**config.mk**
```make
export PLATFORM = asap7
export DESIGN_NAME = shift_out_ctrl
export DESIGN_NICKNAME = d
export VERILOG_FILES = /design/src/rtl/shift_out_ctrl.sv
export SDC_FILE = /design/constraint.sdc
export NUM_CORES = 1
export LEC_CHECK = 0
export BUFFER_PORTS_ARGS = -buffer_cell BUFx2_ASAP7_75t_R
export CAP_MARGIN = 20
export CORE_MARGIN = 2
export CORE_UTILIZATION = 33
export CORNER = TC
export CTS_BUF_LIST = BUFx16f_ASAP7_75t_R
export CTS_CLUSTER_DIAMETER = 50
export DETAILED_ROUTE_END_ITERATION = 6
export GPL_TIMING_DRIVEN = 0
export HOLD_SLACK_MARGIN = 15.0
export PLACE_DENSITY = 0.57
export SLEW_MARGIN = 20
export SYNTH_ARGS = -nofsm -noshare
export SYNTH_HDL_FRONTEND = slang
export SYNTH_SLANG_ARGS = --single-unit
```
**constraint.sdc**
```tcl
# times in ps, capacitances in fF
create_clock -name clk -period 340 [get_ports clk]
set_input_delay 68 -clock clk [delete_from_list [all_inputs] [get_ports clk]]
set_output_delay 68 -clock clk [all_outputs]
set_load 5 [all_outputs]
```
**src/rtl/shift_out_ctrl.sv**
```systemverilog
// Parallel-to-serial driver for a 595-style shift/storage register chain.
// Optional build macro: SHIFT_OUT_LSB_FIRST_EN (LSB-first bit order).
module shift_out_ctrl #(
    parameter int unsigned WIDTH  = 16,
    parameter int unsigned CLKDIV = 1
) (
    input  logic             clk,
    input  logic             reset,
    input  logic             start,
    input  logic [WIDTH-1:0] data,
    output logic             busy,
    output logic             done,
    output logic             serdata,
    output logic             serclk,
    output logic             latch,
    output logic [4:0]       count
);

    localparam int unsigned PRESC_W = 8;
    localparam int unsigned CNT_W   = 5;

    typedef enum logic [1:0] {
        ST_IDLE  = 2'd0,
        ST_LO    = 2'd1,
        ST_HI    = 2'd2,
        ST_LATCH = 2'd3
    } state_e;

    state_e             state_q, state_d;
    logic [PRESC_W-1:0] presc_q, presc_d;
    logic [WIDTH-1:0]   shreg_q, shreg_d;
    logic [CNT_W-1:0]   count_q, count_d;
    logic               serdata_q, serdata_d;
    logic               serclk_q, serclk_d;
    logic               latch_q, latch_d;
    logic               busy_q, busy_d;
    logic               done_q, done_d;

    logic               phase_end_c;
    logic               last_bit_c;
    logic [WIDTH-1:0]   shifted_c;
    logic               first_bit_c;
    logic               next_bit_c;

    assign phase_end_c = (presc_q == PRESC_W'(CLKDIV - 1));
    assign last_bit_c  = (count_q == CNT_W'(WIDTH));

    // Bit-order selection: which end leaves first and which way the register moves.
`ifdef SHIFT_OUT_LSB_FIRST_EN
    assign shifted_c   = shreg_q >> 1;
    assign first_bit_c = data[0];
    assign next_bit_c  = shifted_c[0];
`else
    assign shifted_c   = shreg_q << 1;
    assign first_bit_c = data[WIDTH-1];
    assign next_bit_c  = shifted_c[WIDTH-1];
`endif

    // State and datapath registers.
    always_ff @(posedge clk or negedge reset) begin
        if (!reset) begin
            state_q   <= ST_IDLE;
            presc_q   <= '0;
            shreg_q   <= '0;
            count_q   <= '0;
            serdata_q <= 1'b0;
            serclk_q  <= 1'b0;
            latch_q   <= 1'b0;
            busy_q    <= 1'b0;
            done_q    <= 1'b0;
        end else begin
            state_q   <= state_d;
            presc_q   <= presc_d;
            shreg_q   <= shreg_d;
            count_q   <= count_d;
            serdata_q <= serdata_d;
            serclk_q  <= serclk_d;
            latch_q   <= latch_d;
            busy_q    <= busy_d;
            done_q    <= done_d;
        end
    end

    // Next-state and phase prescaler.
    always_comb begin
        state_d = state_q;
        presc_d = '0;
        unique case (state_q)
            ST_IDLE: begin
                if (start) begin
                    state_d = ST_LO;
                end
            end
            ST_LO: begin
                presc_d = phase_end_c ? '0 : presc_q + PRESC_W'(1);
                if (phase_end_c) begin
                    state_d = ST_HI;
                end
            end
            ST_HI: begin
                presc_d = phase_end_c ? '0 : presc_q + PRESC_W'(1);
                if (phase_end_c) begin
                    state_d = last_bit_c ? ST_LATCH : ST_LO;
                end
            end
            ST_LATCH: begin
                presc_d = phase_end_c ? '0 : presc_q + PRESC_W'(1);
                if (phase_end_c) begin
                    state_d = ST_IDLE;
                end
            end
            default: state_d = ST_IDLE;
        endcase
    end

    // Next values of the registered outputs; serdata only moves with serclk falling.
    always_comb begin
        shreg_d   = shreg_q;
        count_d   = count_q;
        serdata_d = serdata_q;
        serclk_d  = serclk_q;
        latch_d   = latch_q;
        busy_d    = busy_q;
        done_d    = 1'b0;
        unique case (state_q)
            ST_IDLE: begin
                if (start) begin
                    shreg_d   = data;
                    serdata_d = first_bit_c;
                    count_d   = '0;
                    busy_d    = 1'b1;
                    serclk_d  = 1'b0;
                    latch_d   = 1'b0;
                end
            end
            ST_LO: begin
                if (phase_end_c) begin
                    serclk_d = 1'b1;
                    count_d  = count_q + CNT_W'(1);
                end
            end
            ST_HI: begin
                if (phase_end_c) begin
                    serclk_d = 1'b0;
                    if (last_bit_c) begin
                        latch_d = 1'b1;
                    end else begin
                        shreg_d   = shifted_c;
                        serdata_d = next_bit_c;
                    end
                end
            end
            ST_LATCH: begin
                if (phase_end_c) begin
                    latch_d = 1'b0;
                    busy_d  = 1'b0;
                    done_d  = 1'b1;
                end
            end
            default: begin
                busy_d = 1'b0;
            end
        endcase
    end

    assign busy    = busy_q;
    assign done    = done_q;
    assign serdata = serdata_q;
    assign serclk  = serclk_q;
    assign latch   = latch_q;
    assign count   = count_q;

endmodule

```
# ---- Word level (Yosys, flattened, before mapping)
# Index checks and enable logic that the tools add are counted.
dict set report op_classes {
  addsub 2
  eq_ne 10
  muxes 30
  n_reduce_logical 14
}
# operator count
set op_table {}
lappend op_table {{$mux W15} 3}
lappend op_table {{$pmux W15 S2} 1}
lappend op_table {{$mux W8} 2}
lappend op_table {{$ne A2 B2 Y1 const B} 6}
lappend op_table {{$reduce_and A4 Y1} 3}
lappend op_table {{$mux W1} 11}
lappend op_table {{$mux W2} 5}
lappend op_table {{$mux W5} 2}
lappend op_table {{$pmux W5 S2} 1}
lappend op_table {{$add A8 B1 Y8 const B} 1}
lappend op_table {{$logic_not A8 Y1} 1}
lappend op_table {{$pmux W2 S4} 1}
lappend op_table {{$pmux W1 S3} 2}
lappend op_table {{$reduce_and A3 Y1} 2}
lappend op_table {{$reduce_bool A2 Y1} 3}
lappend op_table {{$reduce_bool A3 Y1} 2}
lappend op_table {{$add A5 B1 Y5 const B} 1}
lappend op_table {{$eq A5 B5 Y1 const B} 1}
lappend op_table {{$reduce_and A5 Y1} 1}
lappend op_table {{$eq A2 B2 Y1 const B} 2}
lappend op_table {{$pmux W1 S2} 2}
lappend op_table {{$reduce_or A3 Y1} 1}
lappend op_table {{$eq A2 B1 Y1 const B} 1}
lappend op_table {{$logic_not A2 Y1} 1}
dict set report totals {
  reg_bits 35
  output_inout_bits 10
  word_cells 65
}

# ---- Longest topological paths before layout
# Gate-level depths: netlist of the first run.
dict set report depth {
  word_depth 4
  depth_mapped 7
  mapped_depth_nobuf 5
}

# ---- Worst setup path after synthesis of the first run
# OpenSTA, ideal clock, no wires.
dict set report synth_timing {
  kind {register to register}
  startpoint {register presc_q[0]}
  endpoint {register presc_q[7]}
  setup_time_ps 18.9
  arrival_time_ps 246.2
  required_ps 321.1
  slack_ps 75.0
  stages_incl_launch_ff 6
  path_buffers 0
  path_cell_list {DFFASRHQNx1 OR4x2 OR3x1 OR2x2 XOR2x2 AND2x2}
}
dict set report synth_via {
  elab_chain_len 3
}
# element line_no
set synth_rtl {}
lappend synth_rtl {{start: declaration} 30} ;# logic [PRESC_W-1:0] presc_q, presc_d;
lappend synth_rtl {{start signal: assignment} 73} ;# presc_q <= presc_d;
lappend synth_rtl {{$add A8 B1 Y8 or $logic_not A8 Y1 (tied branches)} -}
lappend synth_rtl {{$mux W8 (*)} {95, 101, 107}}
lappend synth_rtl {{$mux W8 (*)} -}
lappend synth_rtl {{via presc_d[7]} 30}
# The timed path passes the listed nets; every way through them passes the cells marked *.
# A chain may end at the register's enable or synchronous reset.

# ---- Final worst setup path of the first run
dict set report layout_timing {
  startpoint {register presc_q[0]}
  endpoint {register shreg_q[13]}
}
dict set report layout_via {
  elab_chain_len 3
}
# element line_no
set layout_rtl {}
lappend layout_rtl {{$logic_not A8 Y1} 45} ;# assign phase_end_c = (presc_q == PRESC_W'(CLKDIV - 1));
lappend layout_rtl {{$ne A2 B2 Y1 (no line)} -}
lappend layout_rtl {{$reduce_and A4 Y1 (no line)} -}
lappend layout_rtl {{end signal: assignment} 74} ;# shreg_q <= shreg_d;
lappend layout_rtl {{end: declaration} 31} ;# logic [WIDTH-1:0] shreg_q, shreg_d;
# No other way between the ends.

==> results of run 1 <==
-- cells by family after synthesis --
logic type,after synthesis,share of synthesized area
DFF,35,0.483
other,1,0.00159
xor gates and xnor gates,4,0.0233
AOI/OAI and AO/OA,48,0.178
and+or+nand+nor,76,0.256
buffers and inverters,26,0.0584
-- flip-flops by register name, summed over array words and instances, names as in the netlist --
name     count
presc_q      8
serdata      1
serclk       1
latch        1
done         1
state_q      2
busy         1
count        5
shreg_q     15
-- critical path, stage by stage (launching register included) --
cell and delay (ps):
DFFASRHQNx1 76, AND4x2 52, NAND2x2 20, AO221x2 48, BUFx6f 28, NAND2x1 13
OA21x2 23
-- power breakdown --
part,leakage [nW],switching [mW],internal [mW]
registers,5.83,0.0364,0.173
logic,15.4,0.174,0.148
clock network,2.69,0.0522,0.103
total,23.9,0.263,0.424
-- routing by layer --
layer | wire (um) | vias to the layer above | track usage | part of all wire
M1 | - | 740 | - | -
M2 | 231 | 1098 | 0.0925 | 0.42
M3 | 241 | 95 | 0.0669 | 0.44
M4 | 53 | 16 | 0.0202 | 0.097
M5 | 17 | 0 | 0.0140 | 0.031
M6 | 0 | 0 | 0 | 0
M7 | 0 | - | 0 | 0
-- stage by stage --
stage                     worst slack [ps]  total power, mW  instances  hold WS (ps)
final                                 56.4            0.687        326          55.2
after global routing                  50.5            0.714        326          59.3
after CTS                             59.0            0.692        326          58.8
after detailed placement              62.2            0.535        318          70.3
after global placement                59.3            0.534        318          71.0
after floorplan                       75.0            0.483        224          46.8
-- worst paths after layout --
path,end,slack [ps]
worst max-delay path,shreg_q[13],56
worst min-delay path,serdata,55
worst max register to register,shreg_q[13],56
worst min register to register,serdata,71
max in group asynchronous,presc_q[7],252
min in group clk,shreg_q[0],64
-- layout make-up --
| cell class | instances | share of cell area |
|---|---|---|
| flip-flops and latches | 35 | 0.382 |
| multi-input cells | 128 | 0.362 |
| repair buffers | 28 | 0.0588 |
| well taps | 66 | 0.0555 |
| clock buffers | 5 | 0.0462 |
| tie cells | 35 | 0.0441 |
| plain buffers | 9 | 0.0244 |
| inverters | 17 | 0.0218 |
| clock inverters | 3 | 0.00462 |
-- cells in the mapped netlist --
cell type    instances
BUFx2                4
DFFASRHQNx1         35
NAND2x1             22
XNOR2x2              1
INVx1               16
OR4x2                1
NOR2x1              16
NAND3x1              1
OR2x2                2
AND3x1              10
XOR2x2               3
AND4x1               2
OR4x1                1
AND2x2               5
NAND2x2              1
AOI21x1              1
TIEHIx1              1
OA211x2              2
OR3x1                9
INVx2                1
BUFx3                3
OAI21x1              7
AO21x1              17
AND4x2               3
BUFx6f               2
OR5x1                2
AO221x2              1
OR2x4                1
OA21x2              19
OA33x2               1
==> metrics.txt, run 1 <==
GPL Wtd Cong=0.515; crit-path max FO=10; Post-DP HPWL=around 380 um; crit path capture type=flop; cts hold-fix bufs=0; n_diodes=0; #FFs+latches synth=35; area leader, netlist=DFFASRHQNx1; DRT Wirelength=approximately 550 um; Leak=23.9 nW; gr usage total=0.0393; max cap viols=0; CTS tree=built; VDD IR-drop max=5.69 mV; Syn Inst Count=190; vias=~1900; vias per cell=about 6.0; TritonCTS buffer count=5; top post-synthesis cells by area=DFFASRHQNx1 48%, OA21x2 7.1%, NAND2x1 7.0%; design area=34.7 um^2; RSZ-0062 raised after global routing=no; Reg area=13.3 um^2; Post-CTS Resized=0; port buffer count=28; Critical Path Source=presc_q[0]; Multi-input gate area=between 10 and 15 um^2; Startpoint Class=flop; Reg-to-Reg Start=presc_q[0]; run status=finished, final reports clean; Avg Cell Area, Syn=0.145 um^2; Post-Synthesis Cell Area=~27 um^2; crit path time final=284 ps; max_slew headroom=0.506; placed instance area=32.9 um^2; # IOs=29; DRT antenna net count=0; library cells used by synthesis=30; later-pin clock latency in the skew report=just over 40 ps; post-synthesis sequential area ratio=0.483; global-route wire length before repair=roughly 900 um; Starting Density=0.340; CTS clock-pin slew for the worst setup and hold paths=approximately 9.7 ps; # clock sinks=35; Die ar.=172 um^2; Die Y=13.1 um; Slew Limit Fails=0; vias in the first global route=about 1800; pin count of the biggest net entering global routing=36; CTS max path bufs=2; most frequent cells in the layout=35 x DFFASRHQNx1, 35 x TIEHIx1, 32 x BUFx2; share of cells above drive strength 1=0.327; final design utilization=0.429; Setup TNS Final=0 ps; setup violators final=0; layout net count=278; GR Overflow Total=0; routed wire length per instance=about 1.7 um; Power Dens Cells=19800 nW/um^2; DRC Markers=0; Worst Max-Slew Pin Slew=between 150 and 200 ps; area delta synth->final=26.3%; Initial DRT Pass Iterations=4; critical path class=reg2reg; hold crit path type=in2async; worst endpoint required time=361 ps; drt initial violations=52; top cell type's share of synthesized area=0.483; Die Span X=13.1 um; H-Tree Depth=2; Fin Clk Skew=2.58 ps; Final Cycle Share=0.834; Site Rows=33; Clock Root Buffer=BUFx16f; worst r2r path cells=6; Fillers=434; post-CTS setup buffers=0; final hold vios=0; Max Fclk=3530 MHz; Yosys Warn Count=1; Core Region=80.8 um^2; Critical Path AT=305 ps
Power figures use the tool's default switching activity.
==> inputs of run 2 (changes only) <==
--- a/config.mk
+++ b/config.mk
@@ -15,7 +15,7 @@
 export DETAILED_ROUTE_END_ITERATION = 6
 export GPL_TIMING_DRIVEN = 0
 export HOLD_SLACK_MARGIN = 15.0
-export PLACE_DENSITY = 0.57
+export PLACE_DENSITY = 0.59
 export SLEW_MARGIN = 20
 export SYNTH_ARGS = -nofsm -noshare
 export SYNTH_HDL_FRONTEND = slang
==> constraint.sdc (replaced) <==
# times in ps, capacitances in fF
create_clock -name clk -period 236 [get_ports clk]
set_input_delay 47.2 -clock clk [delete_from_list [all_inputs] [get_ports clk]]
set_output_delay 47.2 -clock clk [all_outputs]
set_load 5 [all_outputs]
==> run 2 against run 1 <==
  * The run now ends with setup timing unresolved
  * First-iteration DRC count grew 94%
  * Final area grew 6.0%
  * Fmax grew 9.5%
  * Die area is the same
  * Wire length grew 2.6%
  * Power grew 51%
  * Via count grew 3.2%
  * Global-route usage grew 0.10 points
  * Worst hold slack lost 23 ps
  * Clock power grew 45%
  * Non-clock buffer count grew 17
  * Critical path type unchanged
  * Largest power group unchanged
==> metrics.txt, run 2 (synthesis gave the netlist of run 1 again) <==
crit path time final=259 ps (was 284 ps); sequential share of power=0.292 (was 0.305); Site Rows=33 (unchanged); DRT antenna net count=0 (unchanged); Most flops, register=shreg_q (unchanged); later-pin clock latency in the skew report=40 ps (about the same); drt initial violations=101 (was 52); # IOs=29 (unchanged); max reg flops=15 (unchanged); global-route wire length before repair=912 um (was 876 um); CTS max path bufs=2 (unchanged); gr usage total=0.0403 (was 0.0393); Initial DRT Pass Iterations=2 (was 4); critical path class=reg2reg (unchanged); RSZ-0062 raised after global routing=yes (was no); Switching Share=0.381 (was 0.383); worst endpoint required time=257 ps (was 361 ps); hold crit path type=in2async (unchanged); Clock Root Buffer=BUFx16f (unchanged); vias=2011 (was 1949); VDD IR-drop max=6.97 mV (was 5.69 mV); GPL Wtd Cong=0.514 (was 0.515); Non-Filler Instances=343 (was 326); Power Dens Cells=28200 nW/um^2 (was 19800 nW/um^2); Die Span X=13.1 um (unchanged); routed wire length per instance=1.63 um (was 1.67 um); Die ar.=172 um^2 (unchanged); post-route worst setup slack=-23.0 ps (was 56.4 ps); cts hold-fix bufs=0 (unchanged); CTS tree=built (unchanged); run status=finished, violations left (was finished, final reports clean); final hold vios=0 (unchanged); combinational fraction of design power=0.492 (was 0.469); Core Region=80.8 um^2 (unchanged); RR Endpoint=shreg_q[13] (unchanged); Final Cycle Share=1.10 (was 0.834); layout net count=295 (was 278); Psw=0.396 mW (was 0.263 mW); DRC Markers=0 (unchanged); Startpoint Class=flop (unchanged); Critical Path Source=presc_q[5] (was presc_q[0]); vias per cell=5.86 (was 5.98); Die Y=13.1 um (unchanged); Critical Path AT=280 ps (was 305 ps); max_slew headroom=0.495 (was 0.506); Fillers=436 (was 434); n_diodes=0 (unchanged); pin count of the biggest net entering global routing=36 (unchanged); clock power share=0.216 (was 0.226); vias in the first global route=1848 (was 1753); CTS clock-pin slew for the worst setup and hold paths=10 ps (about the same); crit-path max FO=5 (was 10); worst r2r path cells=6 (unchanged); Multi-input gate area=12.9 um^2 (was 12.6 um^2); Worst Max-Slew Pin Slew=162 ps (was 158 ps); Inst Count DP=318 (unchanged); Max Fclk=3860 MHz (was 3530 MHz); max cap viols=0 (unchanged); Setup TNS Final=-374 ps (was 0 ps); crit path capture=shreg_q[13] (unchanged); crit path capture type=flop (unchanged); Slew Limit Fails=0 (unchanged); port buffer count=28 (unchanged); failing checks=setup timing; Post-DP HPWL=382 um (about the same); most frequent cells in the layout=35 x DFFASRHQNx1, 35 x TIEHIx1, 31 x BUFx2 (was 35 x DFFASRHQNx1, 35 x TIEHIx1, 32 x BUFx2); DRT Wirelength=559 um (was 545 um); Int Power=0.643 mW (was 0.424 mW); setup violators final=21 (was 0); # clock sinks=35 (unchanged); R2R Setup Slk=-23 ps (was 56 ps); Leak=27.8 nW (was 23.9 nW); Starting Density=0.340 (unchanged); TritonCTS buffer count=5 (unchanged); GR Overflow Total=0 (unchanged); share of cells above drive strength 1=0.390 (was 0.327); area delta synth->final=33.8% (was 26.3%); H-Tree Depth=2 (unchanged); Reg-to-Reg Start=presc_q[5] (was presc_q[0]); Fin Clk Skew=2.39 ps (was 2.58 ps); Reg area=13.3 um^2 (unchanged)
## run 2: how the worst min path moves through the flow
| stage | startpoint | endpoint | slack [ps] | depth (start not counted) |
|---|---|---|---|---|
| after floorplan | reset | busy | 26 | 0 |
| after global placement | shreg_q[0] | shreg_q[0] | 71 | 2 |
| after detailed placement | serdata | serdata | 71 | 2 |
| after CTS | reset | serdata | 38 | 1 |
| after global routing | reset | serdata | 37 | 1 |
| final | reset | serdata | 32 | 1 |
## run 2: power groups by stage
| stage | Sequential [mW] | Clock [mW] | Combinational (mW) |
|---|---|---|---|
| finish | 0.304 | 0.224 | 0.511 |
| detailed placement | 0.304 | 0 | 0.466 |
| CTS | 0.302 | 0.226 | 0.494 |
| floorplan | 0.299 | 0 | 0.397 |
| global route | 0.309 | 0.232 | 0.537 |
| global placement | 0.304 | 0 | 0.466 |
## run 2: timing repair
item                                   CTS  global route
setup endpoints to repair               23            24
endpoints found under the hold margin    0             0
setup buffers                           11             5
pin swaps                                8             2
resized for setup                        6             7
cloned                                   1             0
## run 2: metal layers
layer  track usage  vias to the layer above  wire (um)
M1               -                      774          -
M2          0.0970                     1119        250
M3          0.0710                       98        251
M4          0.0151                       20         39
M5          0.0147                        0         16
M6               0                        0          0
M7               0                        -          0
## run 2: through the flow
| step | power, mW | instance area [um^2] | setup slack (ps) | hold WS (ps) | util |
|---|---|---|---|---|---|
| 2_1_floorplan | 0.696 | 29.0 | -28.5 | 26.0 | - |
| 3_3_place_gp | 0.769 | 33.0 | -42.7 | 70.7 | 0.408 |
| 3_5_place_dp | 0.770 | 33.0 | -43.4 | 71.0 | 0.408 |
| 4_1_cts | 1.02 | 36.1 | -25.5 | 37.6 | 0.446 |
| 5_1_grt | 1.08 | 36.8 | -31.4 | 37.1 | 0.455 |
| 6_report | 1.04 | 36.8 | -23.0 | 32.4 | 0.455 |
## run 2: cell type report
class / instances / area share
well taps: 66 / 0.0523
inverters: 17 / 0.0222
clock buffers: 5 / 0.0436
plain buffers: 9 / 0.0250
multi-input cells: 128 / 0.350
clock inverters: 3 / 0.00436
flip-flops and latches: 35 / 0.361
tie cells: 35 / 0.0416
repair buffers: 45 / 0.101
## run 2: critical path: stages, from the launching register on
cell,delay [ps]
DFFASRHQNx1,66
AND4x2,46
NAND2x2,15
AO221x2,48
BUFx6f,27
NAND2x1,12
OA21x2,23
